`src/rtl/bar_pkg.sv`:
```
// Screen geometry and bar motion direction encoding.
// Shared by bar_motion, draw_bar and vga_controller.
package bar_pkg;

    typedef enum logic [1:0] {
        IDLE  = 2'b00,
        LEFT  = 2'b01,
        RIGHT = 2'b10
    } dir_t;

    localparam int SCREEN_W = 640;
    localparam int SCREEN_H = 480;

endpackage

```
`src/rtl/button_debounce.sv`:
```
// Two-flop synchroniser followed by a counter-based debouncer for one active-low button.
// Latency: 2 sync cycles + DEBOUNCE_CYCLES stable cycles; any bounce restarts the count.
module button_debounce #(
    parameter int DEBOUNCE_CYCLES = 270000
) (
    input  logic clk,
    input  logic reset,
    input  logic btn_n,
    output logic deb_n
);

    localparam int CW = $clog2(DEBOUNCE_CYCLES + 1);
    localparam logic [CW-1:0] CNT_LAST = CW'(DEBOUNCE_CYCLES - 1);

    logic          sync1_q, sync1_d;
    logic          sync2_q, sync2_d;
    logic          deb_q, deb_d;
    logic [CW-1:0] cnt_q, cnt_d;

    always_comb begin
        sync1_d = btn_n;
        sync2_d = sync1_q;
        deb_d   = deb_q;
        cnt_d   = '0;
        // Counter only runs while the synchronised level disagrees with the debounced one.
        if (sync2_q != deb_q) begin
            if (cnt_q == CNT_LAST) begin
                deb_d = sync2_q;
            end else begin
                cnt_d = cnt_q + 1'b1;
            end
        end
    end

    always_ff @(posedge clk) begin
        if (reset) begin
            sync1_q <= 1'b1;
            sync2_q <= 1'b1;
            deb_q   <= 1'b1;
            cnt_q   <= '0;
        end else begin
            sync1_q <= sync1_d;
            sync2_q <= sync2_d;
            deb_q   <= deb_d;
            cnt_q   <= cnt_d;
        end
    end

    assign deb_n = deb_q;

endmodule

```
`src/rtl/bar_motion.sv`:
```
// Bar x position: debounced buttons steer a once-per-frame move on the VS falling edge, clamped to screen.
// Outputs update 1 cycle after VS is first sampled low; BAR_ACCEL_EN adds a per-frame step ramp.
module bar_motion #(
    parameter int SCREEN_W        = bar_pkg::SCREEN_W,
    parameter int BAR_W           = 64,
    parameter int X_RESET         = 288,
    parameter int SPEED           = 4,
    parameter int MAX_SPEED       = 12,
    parameter int DEBOUNCE_CYCLES = 270000
) (
    input  logic       iCLK_27MHz,
    input  logic       ireset,
    input  logic       iVGA_VS,
    input  logic       ibtn_left_n,
    input  logic       ibtn_right_n,
    output logic [9:0] obar_x,
    output logic [1:0] odir,
    output logic       oframe_tick
);
    import bar_pkg::*;

    localparam logic signed [10:0] X_MAX   = 11'(SCREEN_W - BAR_W);
    localparam logic        [9:0]  X_INIT  = 10'(X_RESET);
    localparam logic        [9:0]  STEP0   = 10'(SPEED);

    logic left_n, right_n;
    logic left_p, right_p;
    logic tick;

    logic       vs_q, vs_d;
    dir_t       dir_q, dir_d, nxt_dir;
    logic [9:0] bar_x_q, bar_x_d;
    logic       frame_tick_q, frame_tick_d;
    logic [9:0] step;
    logic signed [10:0] x_ext, step_ext, sum, diff;

    button_debounce #(.DEBOUNCE_CYCLES(DEBOUNCE_CYCLES)) u_deb_left (
        .clk   (iCLK_27MHz),
        .reset (ireset),
        .btn_n (ibtn_left_n),
        .deb_n (left_n)
    );

    button_debounce #(.DEBOUNCE_CYCLES(DEBOUNCE_CYCLES)) u_deb_right (
        .clk   (iCLK_27MHz),
        .reset (ireset),
        .btn_n (ibtn_right_n),
        .deb_n (right_n)
    );

    assign left_p  = ~left_n;
    assign right_p = ~right_n;

`ifdef BAR_ACCEL_EN
    localparam logic [9:0] STEP_MAX = 10'(MAX_SPEED);
    logic [9:0] step_q, step_d;

    assign step = step_q;

    // The ramp applies from the next tick; this tick still moves by step_q.
    always_comb begin
        step_d = step_q;
        if (tick) begin
            if (nxt_dir == dir_q && nxt_dir != IDLE) begin
                step_d = (step_q >= STEP_MAX) ? STEP_MAX : step_q + 10'd1;
            end else begin
                step_d = STEP0;
            end
        end
    end

    always_ff @(posedge iCLK_27MHz) begin
        if (ireset) begin
            step_q <= STEP0;
        end else begin
            step_q <= step_d;
        end
    end
`else
    assign step = STEP0;
`endif

    always_comb begin
        vs_d = iVGA_VS;
        tick = vs_q & ~iVGA_VS;

        nxt_dir = IDLE;
        if (left_p && !right_p) begin
            nxt_dir = LEFT;
        end else if (right_p && !left_p) begin
            nxt_dir = RIGHT;
        end

        // 11-bit signed so a left move below zero is caught instead of wrapping.
        x_ext    = {1'b0, bar_x_q};
        step_ext = {1'b0, step};
        sum      = x_ext + step_ext;
        diff     = x_ext - step_ext;

        bar_x_d      = bar_x_q;
        dir_d        = dir_q;
        frame_tick_d = tick;
        if (tick) begin
            dir_d = nxt_dir;
            case (nxt_dir)
                LEFT:    bar_x_d = (diff < 0) ? 10'd0 : diff[9:0];
                RIGHT:   bar_x_d = (sum > X_MAX) ? X_MAX[9:0] : sum[9:0];
                default: bar_x_d = bar_x_q;
            endcase
        end
    end

    always_ff @(posedge iCLK_27MHz) begin
        if (ireset) begin
            vs_q         <= 1'b1;
            dir_q        <= IDLE;
            bar_x_q      <= X_INIT;
            frame_tick_q <= 1'b0;
        end else begin
            vs_q         <= vs_d;
            dir_q        <= dir_d;
            bar_x_q      <= bar_x_d;
            frame_tick_q <= frame_tick_d;
        end
    end

    assign obar_x      = bar_x_q;
    assign odir        = dir_q;
    assign oframe_tick = frame_tick_q;

endmodule

```
`config.mk`:
```
export PLATFORM = ihp-sg13g2
export DESIGN_NAME = bar_motion
export DESIGN_NICKNAME = d
export VERILOG_FILES = /design/src/rtl/bar_pkg.sv /design/src/rtl/button_debounce.sv /design/src/rtl/bar_motion.sv
export SDC_FILE = /design/constraint.sdc
export NUM_CORES = 1
export LEC_CHECK = 0
export ABC_AREA = 1
export BUFFER_PORTS_ARGS = -buffer_cell sg13g2_buf_4
export CAP_MARGIN = 20
export CORE_AREA = 20 20 151 154
export DETAILED_ROUTE_END_ITERATION = 10
export DIE_AREA = 0 0 171 174
export PLACE_DENSITY_LB_ADDON = 0.1
export SYNTH_ARGS = -nofsm -noshare
export SYNTH_HDL_FRONTEND = slang
export SYNTH_SLANG_ARGS = --single-unit
```
`constraint.sdc`:
```
create_clock -name iCLK_27MHz -period 1.55 [get_ports iCLK_27MHz]
set_clock_uncertainty 0.1 [all_clocks]
set_input_delay 0.155 -clock iCLK_27MHz [delete_from_list [all_inputs] [get_ports iCLK_27MHz]]
set_output_delay 0.155 -clock iCLK_27MHz [all_outputs]
set_load 0.05 [all_outputs]
```
### Word level (Yosys, flattened, before mapping)

Index checks and enable logic that the tools add are counted.

* register bits after elaboration: 58
* bits of input ports: 5
* logic and storage cells: 43

* add/subtract/negate cells: 4
* order comparisons: 2
* equality and inequality tests: 6
* multiplexer cells: 5
* bitwise operators: 6
* reduce and logical (&&, ||, !) cells: 8

Operators with widths (count)
* 19-bit by 1-bit adder with 19-bit output, second input constant: 2
* 19-bit == test, second input constant: 2
* 10-bit two-way mux: 2
* 10-bit case mux with 2 select lines: 1
* 10-bit by 3-bit adder with 11-bit output, second input constant: 1
* 11-bit greater-than comparator, second input constant: 1
* 11-bit by 1-bit less-than comparator with 1-bit output, second input constant: 1
* 10-bit by 3-bit subtractor with 11-bit output, second input constant: 1
* 2-bit AND reduction: 3
* 3-bit OR reduction: 2
* 1-bit NOT: 5
* 2-bit two-way mux: 2
* 2-bit by 1-bit == test with 1-bit output, second input constant: 1
* 2-bit == test, second input constant: 1
* 1-bit logical AND: 2
* 1-bit inequality test: 2
* 2-bit nonzero test: 1
* 1-bit AND: 1

### Logic depth before layout (Yosys ltp)

Gate-level depths: netlist of the first run.

* word-level depth: 7
* gate-level depth with buffers: 14
* mapped depth without buffers: 14

### By module

Synthesis of the first run repeated with hierarchy kept, for this count alone.

* cells, all modules: 338
* area, all modules: 5120.2 um^2

Modules (own cells, without submodules)
* button_debounce: instances 2, cells each 112, area an instance 1821.7 um^2, seq. area each 1077.8 um^2
* bar_motion: instances 1, cells each 114, area an instance 1476.9 um^2, seq. area each 587.9 um^2

### Least setup slack after synthesis of the first run

OpenSTA, ideal clock, no wires.

* path kind: reg2reg
* from: reg u_deb_right.cnt_q[0]
* to: reg u_deb_right.cnt_q[18]
* data arrival time: 1.425 ns
* data required time: 1.331 ns
* path slack: -0.094 ns
* cell stages (with the launch flop): 12
* path buffers: 0
* clock period less this slack: 1.644 ns
* cell sequence: dfrbpq_1 > nand2_2 > nor3_2 > nand4_1 > nor3_2 > nand3_1 > nor3_2 > nand3_1 > nor3_2 > nand2_2 > nand2_2 > nor2b_2

* cells in the longest elaborated chain, start to end: 2
* elaborated cells between the ends (all ways): 3
* classes of those cells: add/sub (1); eq/ne (1); reduce/logical (1)

RTL lines
* from (decl): line button_debounce.sv:18 `logic [CW-1:0] cnt_q, cnt_d;`
* from (signal assigned): line button_debounce.sv:45 `cnt_q <= cnt_d;`
* branches (longest 2 deep; another with 19-bit by 1-bit adder with 19-bit output)

Parallel ways; which one is timed is not known.
A chain may end at the register's enable or synchronous reset.

### Final worst setup path of the first run

* from: reg u_deb_right.cnt_q[2]
* to: reg u_deb_right.cnt_q[18]

Same word-level chain as after synthesis.

==> results of run 1 <==
[power groups by stage]
stage | Sequential, mW | Clock, mW | Combinational (mW)
floorplan | 1.96 | 0 | 0.0316
global placement | 1.96 | 0 | 0.0490
detailed placement | 1.96 | 0 | 0.0490
CTS | 1.93 | 0.627 | 0.0537
global route | 1.92 | 0.680 | 0.0627
finish | 1.93 | 0.594 | 0.0548
[per-layer routing]
layer | part of all wire (%) | vias up | global-route usage (%)
Metal1 | - | 1359 | -
Metal2 | 55 | 934 | 8.72
Metal3 | 45 | 8 | 6.31
Metal4 | 0.19 | 0 | 0
Metal5 | 0 | - | 0
[timing repair]
| action | in CTS | in global routing |
|---|---|---|
| resized for setup | 7 | 38 |
| hold buffers | 3 | 0 |
| setup buffers | 10 | 23 |
| endpoints found under the setup margin | 8 | 29 |
| pin swaps | 1 | 12 |
| hold endpoints to repair | 3 | 0 |
[final cells by class]
class / count / share of cell area (%)
Tie cell: 58 / 6.48
Timing Repair Buffer: 85 / 12.0
Clock buffer: 16 / 2.79
Sequential cell: 56 / 42.4
Inverter: 51 / 4.47
Multi-Input combinational cell: 217 / 31.9
[kinds of logic after synthesis]
family | after synthesis | synth area share, %
other cells | 2 | 0.290
xor+xnor | 4 | 1.16
flops | 56 | 54.9
compound gates | 33 | 6.53
buf+inv | 57 | 6.42
simple gates | 180 | 30.7
[cell usage after synthesis]
cell type	count	area, um^2
a21o_1	3	38.1
a21oi_1	17	154
a221oi_1	3	43.5
and2_1	2	18.1
and4_1	1	14.5
buf_1	6	43.5
dfrbpq_1	56	2740
inv_1	51	278
nand2_1	46	334
nand2_2	3	32.7
nand2b_1	9	81.6
nand3_1	10	90.7
nand4_1	8	87.1
nor2_1	53	385
nor2b_1	3	27.2
nor2b_2	2	25.4
nor3_1	33	299
nor3_2	6	98.0
nor4_1	4	43.5
o21ai_1	10	90.7
tiehi	1	7.26
tielo	1	7.26
xnor2_1	2	29.0
xor2_1	2	29.0
[sequential cells by signal, summed over array words and instances, names as in the netlist, 2 cells and up]
signal,flops
u_deb_left.cnt_q,19
u_deb_right.cnt_q,19
obar_x,8
odir,2
[tightest hold or removal path, cell delays in order]
cell     delay, ps
buf_4           60
inv_1           60
nand2_1         50
[worst paths after layout]
path                                            from                     to  slack (ps)
worst max-delay path            u_deb_right.cnt_q[2]  u_deb_right.cnt_q[18]         -20
worst min-delay path                         iVGA_VS                   vs_q          30
worst max register to register  u_deb_right.cnt_q[2]  u_deb_right.cnt_q[18]         -20
worst min register to register    u_deb_left.sync1_q     u_deb_left.sync2_q         180
[through the flow]
step	power [mW]	util, %
3_5_place_dp	2.01	35.1
5_1_grt	2.67	38.7
2_1_floorplan	1.99	-
6_report	2.58	38.7
4_1_cts	2.61	37.1
3_3_place_gp	2.01	35.1
==> impl_metrics.py, run 1 <==
metrics = {
    "status": {
        "status": "finished, violations left",
        "violations": "setup timing",
    },
    "die": {
        "rows": 34,
        "num_tap_cells": 0,
        "die_area_mm2": 0.0298,
        "die_h_um": 174,
        "ios": 18,
        "start_util_pct": 29.8,
        "coreArea_mm2": 0.0168,
        "die_w_um": 171,
    },
    "layout": {
        "layout.cells.non_filler": 483,
        "areaGrowthSynthToFinish_pct": 29.9,
        "n_antenna_cell": 0,
        "final_common_cell": "buf_1",
        "seqCellArea_mm2": 0.00276,
        "fin_area_mm2": 0.00650,
        "multi_input_area_mm2": 0.00207,
        "mostFrequentLayoutCells": "68 x buf_1, 56 x tiehi, 49 x dfrbpq_1",
        "layout-drive-gt1-share_pct": 18.0,
        "n_fill_cell": 1100,
        "nNetsFinal": 483,
    },
    "min_path": {
        "hold_path_class": "in -> reg",
        "min_path_cells": 3,
    },
    "run": {
        "drv_cap": 0,
    },
    "setup_path": {
        "worst-path-buf-inv": 1,
        "critical_path_class": "reg -> reg",
        "cp.required_ps": 1580,
        "slowest_stage": "dfrbpq_1",
        "critical_path.cell_chain": "inv_1, nor3_2, nand4_1, nor3_2, nand3_1, nor3_2, nand3_1, nor3_2, nand2_2, nand2_2, nor2b_2",
        "crit_family": "simple AND/OR/NAND/NOR gates",
        "critPathArrivalTime_ps": 1600,
        "cp_max_fo": 4,
        "r2r_cells": 11,
        "cp-end-kind": "flip-flop",
        "cp_common_cell": "nor3_2",
        "critPathMaxStageDelay_ps": 190,
        "crit_cells": 11,
        "worstSetupStartpointType": "flip-flop",
    },
    "power": {
        "switching_power_mw": 0.368,
        "p_leak_nw": 659,
        "switching_share_pct": 14.3,
        "powerDensity_mw_per_mm2": 397,
        "vdd.ir_drop.worst_mv": 4.11,
        "p_int_mw": 2.21,
        "p_comb_share_pct": 2.1,
        "p_clk_share_pct": 23.1,
        "power_frac_seq_pct": 74.8,
    },
    "global_routing": {
        "grt_overflow": 0,
        "grt_pass1_vias": 2338,
        "antenna_found_initial": 0,
        "track_usage_pct": 3.70,
        "grt_pass1_wl_mm": 12.9,
        "grt_max_degree": 9,
    },
    "synth": {
        "synth_seq_cells": 56,
        "ys_warn_count": 1,
        "synthesis.area_mm2": 0.00500,
        "avgSynthCellArea_um2": 15.1,
        "seq_area_frac_synth_pct": 54.9,
        "ys_types": 24,
        "synth_cells": 332,
    },
    "sta": {
        "setup_viol": 1,
        "drv_fanout": 0,
        "final_hold_viol_count": 0,
        "finalCriticalPeriod_ps": 1570,
        "grt_setup_unrepaired": "true",
        "hold_slack_ps": 25.6,
        "worst_slack_ps": -22.0,
        "worst_slew_pin_slew_ps": 193,
        "fin_setup_tns_ps": -22.0,
        "clock.fmax_mhz": 636,
        "period_share_pct": 101,
        "slew_headroom_pct": 92.3,
        "drv_slew": 0,
    },
    "detailed_routing": {
        "wire_per_inst_um": 16.3,
        "totalWireLength_mm": 7.89,
        "dr.pass1.iters": 4,
        "drc": 0,
        "drt-metal2-wl_mm": 4.34,
        "vias": 2301,
        "metal3_length_mm": 3.53,
        "vias_per_cell": 4.76,
        "drt-initial-drc-count": 85,
        "drtAntennaViolNets": 0,
        "wl_metal4_um": 15,
    },
    "clocking": {
        "htreeDepth": 3,
        "cts_tree": "done",
        "clock_latency_ps": 240,
        "clock_path_buffers": 2,
        "root_buffer": "buf_4",
        "numCtsBuffers": 9,
        "clk_pin_slew_ps": 60,
        "cts_num_sinks": 56,
    },
    "place": {
        "placed_area_mm2": 0.00589,
        "gp_congestion": 0.461,
        "dp_cells": 434,
        "dp_hpwl_mm": 5.70,
        "preCtsSetupSlack_ps": -57.4,
        "portBuffers": 15,
    },
}
No activity file was read; power rests on OpenSTA's default activity.
==> inputs of run 2 (changes only) <==
- BUFFER_PORTS_ARGS: -buffer_cell sg13g2_buf_4 -> default
- DONT_BUFFER_PORTS: default -> 1
- SETUP_SLACK_MARGIN: default -> 0.5
==> run 2 against run 1 <==
  * The flow still finishes with violations (setup timing)
  * Sequential share of layout area is 5.2 points lower
  * Global-route usage is 0.89 points higher
  * Total power is 0.22% lower
  * Worst setup slack worse by 56 ps
  * Final cell count is 17% higher
  * Register-to-register slack worse by 60 ps
  * Clock power is 3% lower
  * Critical path type unchanged
  * Largest cell class unchanged
  * Largest power group unchanged
==> impl_metrics.py, run 2 (same netlist as run 1, synthesis figures left out) <==
metrics = {
    "global_routing": {
        "antenna_found_initial": 0,
        "grt_pass1_vias": 2798,
        "grt_pass1_wl_mm": 16.0,
        "grt_max_degree": 12,
        "grt_overflow": 0,
        "track_usage_pct": 4.59,
    },
    "sta": {
        "setup_viol": 5,
        "clock.fmax_mhz": 614,
        "grt_setup_unrepaired": "true",
        "worst_slack_ps": -78.1,
        "final_hold_viol_count": 0,
        "finalCriticalPeriod_ps": 1630,
        "worst_slew_pin_slew_ps": 256,
        "drv_slew": 0,
        "period_share_pct": 105,
        "drv_fanout": 0,
        "hold_slack_ps": 9.29,
        "slew_headroom_pct": 89.8,
    },
    "power": {
        "switching_power_mw": 0.363,
        "power_frac_seq_pct": 75.1,
        "p_int_mw": 2.21,
        "p_leak_nw": 607,
        "vdd.ir_drop.worst_mv": 3.32,
        "p_comb_share_pct": 2.4,
        "p_clk_share_pct": 22.5,
        "powerDensity_mw_per_mm2": 346,
        "switching_share_pct": 14.1,
    },
    "die": {
        "rows": 34,
        "num_tap_cells": 0,
        "die_w_um": 171,
        "start_util_pct": 29.8,
        "coreArea_mm2": 0.0168,
        "ios": 18,
        "die_h_um": 174,
        "die_area_mm2": 0.0298,
    },
    "clocking": {
        "clock_path_buffers": 2,
        "root_buffer": "buf_4",
        "numCtsBuffers": 9,
        "cts_num_sinks": 56,
        "cts_hold_buffers": 5,
        "htreeDepth": 3,
        "cts_tree": "done",
        "clock_latency_ps": 240,
        "clk_pin_slew_ps": 50,
    },
    "setup_path": {
        "r2r_cells": 19,
        "critPathArrivalTime_ps": 1640,
        "cp-end-kind": "flip-flop",
        "worstSetupStartpointType": "flip-flop",
        "r2r_start": "u_deb_left.cnt_q[1]",
        "cp_max_fo": 2,
        "timing.rr.end": "u_deb_left.cnt_q[1]",
        "cp.required_ps": 1560,
        "reg2reg_slack_ps": -80,
        "critical_path_class": "reg -> reg",
    },
    "layout": {
        "fin_area_mm2": 0.00744,
        "final_common_cell": "buf_1",
        "nNetsFinal": 567,
        "layout.cells.non_filler": 566,
        "multi_input_area_mm2": 0.00229,
        "areaGrowthSynthToFinish_pct": 48.8,
        "n_fill_cell": 1063,
        "seqCellArea_mm2": 0.00277,
        "mostFrequentLayoutCells": "140 x buf_1, 56 x tiehi, 42 x dfrbpq_1",
        "n_antenna_cell": 0,
        "layout-drive-gt1-share_pct": 27.2,
    },
    "detailed_routing": {
        "drt-metal2-wl_mm": 5.62,
        "drc": 0,
        "vias": 2660,
        "vias_per_cell": 4.70,
        "drt-initial-drc-count": 143,
        "dr.pass1.iters": 4,
        "wire_per_inst_um": 17.2,
        "highest_layer": "Metal4",
        "totalWireLength_mm": 9.73,
        "metal3_length_mm": 3.93,
        "wl_metal4_um": 169,
        "drtAntennaViolNets": 0,
    },
    "place": {
        "placed_area_mm2": 0.00577,
        "dp_hpwl_mm": 5.82,
        "gp_congestion": 0.468,
        "dp_cells": 417,
        "portBuffers": 0,
        "preCtsSetupSlack_ps": -34.8,
    },
    "min_path": {
        "hold_path.startpoint": "iVGA_VS",
        "min_path_cells": 3,
        "whs_endpoint": "odir[0]",
        "hold_path_class": "in -> reg",
    },
    "status": {
        "status": "finished, violations left",
        "violations": "setup timing",
    },
    "run": {
        "drv_cap": 0,
    },
}
## run 2: cell count changes in the layout (fill, tap and decap cells not counted), sizes merged
cell         before  now
buf              98  179
dlygate4sd2       0    1
dlygate4sd3       3    4
## run 2: metal layers
metal   GRT usage (%)  vias up
Metal2           11.9     1094
Metal4              0        0
Metal1              -     1532
Metal3           6.97       34
Metal5              0        -
## run 2: final cells by class
class                           instances  share of cell area [%]
Inverter                               51                    4.31
Tie cell                               58                    5.66
Timing Repair Buffer                  169                    19.7
Multi-Input combinational cell        217                    30.8
Clock buffer                           15                    2.34
Sequential cell                        56                    37.2
## run 2: how the worst max path moves through the flow
stage	slack (ps)	cells past startpoint	to	startpoint
floorplan	-80	11	u_deb_right.cnt_q[18]	u_deb_right.cnt_q[0]
global placement	-10	14	u_deb_left.cnt_q[15]	u_deb_left.cnt_q[0]
detailed placement	-30	11	u_deb_right.cnt_q[18]	u_deb_right.cnt_q[1]
CTS	-50	11	u_deb_right.cnt_q[18]	u_deb_right.cnt_q[0]
global route	-260	17	u_deb_right.cnt_q[10]	u_deb_right.cnt_q[0]
finish	-80	19	u_deb_left.cnt_q[1]	u_deb_left.cnt_q[1]
## run 2: power by group through the flow
stage / Clock [mW] / Sequential (mW) / Combinational [mW]
after global placement: 0 / 1.96 / 0.0352
after CTS: 0.614 / 1.93 / 0.0523
after global routing: 0.672 / 1.93 / 0.0700
after detailed placement: 0 / 1.96 / 0.0353
after floorplan: 0 / 1.96 / 0.0348
final: 0.578 / 1.93 / 0.0614
## run 2: repair_timing
item,CTS,global route
resized for setup,61,43
hold endpoints to repair,15,1
setup endpoints to repair,47,57
setup buffers,117,11
pin swaps,42,28
## run 2: critical path, cell delays in order (launching register included)
cell and delay [ps]:
dfrbpq_2 200, nand2_2 40, buf_1 70, buf_1 70, buf_1 90, buf_1 70
buf_1 60, buf_1 60, buf_1 60, buf_1 70, buf_1 70, buf_1 60
buf_1 60, buf_1 60, buf_1 60, buf_1 60, buf_1 70, inv_2 40
buf_1 70, nor3_2 70
## run 2: stage by stage
stage | power [mW] | util (%) | setup TNS [ps]
2_1_floorplan | 2.00 | - | -133
3_3_place_gp | 2.00 | 34.4 | -14.0
3_5_place_dp | 2.00 | 34.4 | -44.8
4_1_cts | 2.60 | 42.7 | -68.2
5_1_grt | 2.67 | 44.4 | -3180
6_report | 2.57 | 44.4 | -212
==> inputs of run 3 (changes only) <==
- PLACE_DENSITY: default -> 0.49
- PLACE_DENSITY_LB_ADDON: 0.1 -> default
- RECOVER_POWER: default -> 50
==> run 3 against run 2 <==
  * The run still ends with setup timing unresolved
  * Sequential power about the same
  * Total power decreased by 0.21%
  * Clock power increased by 0.7%
  * Fmax decreased by 0.32%
  * Via count increased by 1.9%
==> impl_metrics.py, run 3 (same netlist as run 1, synthesis figures left out) <==
metrics = {
    "run": {
        "drv_cap": 0,
    },
    "global_routing": {
        "gr-usage-metal4_pct": 0,
        "busiest_layer": "Metal2",
        "grt_max_degree": 12,
        "track_usage_pct": 4.26,
        "use_metal2_pct": 10.8,
        "antenna_found_initial": 0,
        "use_metal3_pct": 6.62,
        "grt_pass1_wl_mm": 14.9,
        "grt_pass1_vias": 2585,
        "grt_overflow": 0,
    },
    "setup_path": {
        "critical_path_class": "reg -> reg",
        "cp.required_ps": 1560,
        "critPathMaxStageDelay_ps": 200,
        "worst-path-buf-inv": 9,
        "cp_common_cell": "buf_1",
        "cp-end-kind": "flip-flop",
        "crit_family": "buffers and inverters",
        "critical_path.cell_chain": "nand2_2, nor3_2, nand4_1, nor3_2, buf_1, buf_1, buf_1, buf_1, buf_1, buf_1, buf_1, buf_2, buf_2, nor2_2, nor3_2",
        "slowest_stage": "dfrbpq_2",
        "critPathArrivalTime_ps": 1640,
        "cp_max_fo": 3,
        "worstSetupStartpointType": "flip-flop",
    },
    "power": {
        "p_leak_nw": 619,
        "p_total_mw": 2.57,
        "powerDensity_mw_per_mm2": 354,
        "vdd.ir_drop.worst_mv": 2.97,
    },
    "clocking": {
        "root_buffer": "buf_4",
        "clock_latency_ps": 240,
        "htreeDepth": 3,
        "cts_num_sinks": 56,
        "cts_tree": "done",
        "clock_path_buffers": 2,
        "numCtsBuffers": 9,
        "clk_pin_slew_ps": 60,
    },
    "layout": {
        "nNetsFinal": 556,
        "n_fill_cell": 1064,
        "multi_input_area_mm2": 0.00228,
        "mostFrequentLayoutCells": "132 x buf_1, 56 x tiehi, 51 x dfrbpq_1",
        "fin_area_mm2": 0.00725,
        "seqCellArea_mm2": 0.00275,
        "n_antenna_cell": 0,
        "layout-drive-gt1-share_pct": 25.8,
        "utilization_pct": 43.2,
        "layout.cells.non_filler": 555,
        "final_common_cell": "buf_1",
        "areaGrowthSynthToFinish_pct": 45.1,
    },
    "status": {
        "status": "finished, violations left",
        "violations": "setup timing",
    },
    "sta": {
        "clock.fmax_mhz": 612,
        "worst_slack_ps": -83.4,
        "drv_slew": 0,
        "worst_slew_pin_slew_ps": 281,
        "period_share_pct": 105,
        "final_hold_viol_count": 0,
        "hold_slack_ps": 106,
        "drv_fanout": 0,
        "finalCriticalPeriod_ps": 1630,
        "grt_setup_unrepaired": "true",
        "setup_viol": 6,
        "slew_headroom_pct": 88.8,
    },
    "detailed_routing": {
        "vias_per_cell": 4.88,
        "totalWireLength_mm": 9.73,
        "drc": 0,
        "vias": 2711,
        "wire_per_inst_um": 17.5,
        "drt-initial-drc-count": 112,
        "dr.pass1.iters": 4,
        "drtAntennaViolNets": 0,
    },
    "die": {
        "num_tap_cells": 0,
        "ios": 18,
        "rows": 34,
        "die_area_mm2": 0.0298,
        "die_h_um": 174,
        "coreArea_mm2": 0.0168,
        "start_util_pct": 29.8,
        "die_w_um": 171,
    },
    "place": {
        "gp_congestion": 0.468,
        "placed_area_mm2": 0.00574,
        "portBuffers": 0,
        "dp_hpwl_mm": 5.65,
        "dp_cells": 413,
    },
    "min_path": {
        "hold_path_class": "in -> reg",
    },
}
==> run 3: final timing paths <==
kind / startpoint / end / slack (ps) / cells past startpoint
max: u_deb_right.cnt_q[0] / u_deb_right.cnt_q[9] / -80 / 15
min: ireset / obar_x[9] / 110 / 2
max reg2reg: u_deb_right.cnt_q[0] / u_deb_right.cnt_q[9] / -80 / 15
min reg2reg: u_deb_left.sync1_q / u_deb_left.sync2_q / 180 / 1
==> run 3: metrics by stage <==
stage,setup slack [ps],setup TNS (ps)
4_1_cts,9.97,0
3_3_place_gp,8.58,0
2_1_floorplan,-83.9,-133
5_1_grt,-213,-2110
3_5_place_dp,-8.51,-8.51
6_report,-83.4,-244
==> run 3: area by class of cell <==
type                    instances  share of cell area [%]
repair buffers                158                    18.1
inverters                      51                    4.35
multi-input cells             217                    31.4
clock buffers                  15                    2.40
tie cells                      58                    5.80
flip-flops and latches         56                    37.9
==> run 3: power breakdown <==
group / internal [mW] / switching [mW]
Clock: 0.258 / 0.323
Sequential: 1.93 / 0.00460
Combinational: 0.0158 / 0.0376
Total: 2.20 / 0.365
==> run 3: layer usage <==
metal | share of wire (%) | vias to the layer above | wire, um
Metal2 | 58 | 1152 | 5680
Metal5 | 0.010 | - | 1
Metal3 | 39 | 48 | 3840
Metal1 | - | 1509 | -
Metal4 | 2.1 | 2 | 202
==> run 3: what timing repair did <==
item | in CTS | in global routing
hold endpoints to repair | 15 | 0
pin swaps | 37 | 29
hold buffers | 4 | 0
gates resized for setup | 39 | 60
setup buffers | 78 | 44
setup endpoints to repair | 47 | 55
==> run 3: worst register-to-register path, delay by kind of cell (launching register included) <==
kind / cells / stage delay [ps]
buffers and inverters: 9 / 650
AND/OR/NAND/NOR: 6 / 580
flip-flops: 1 / 200
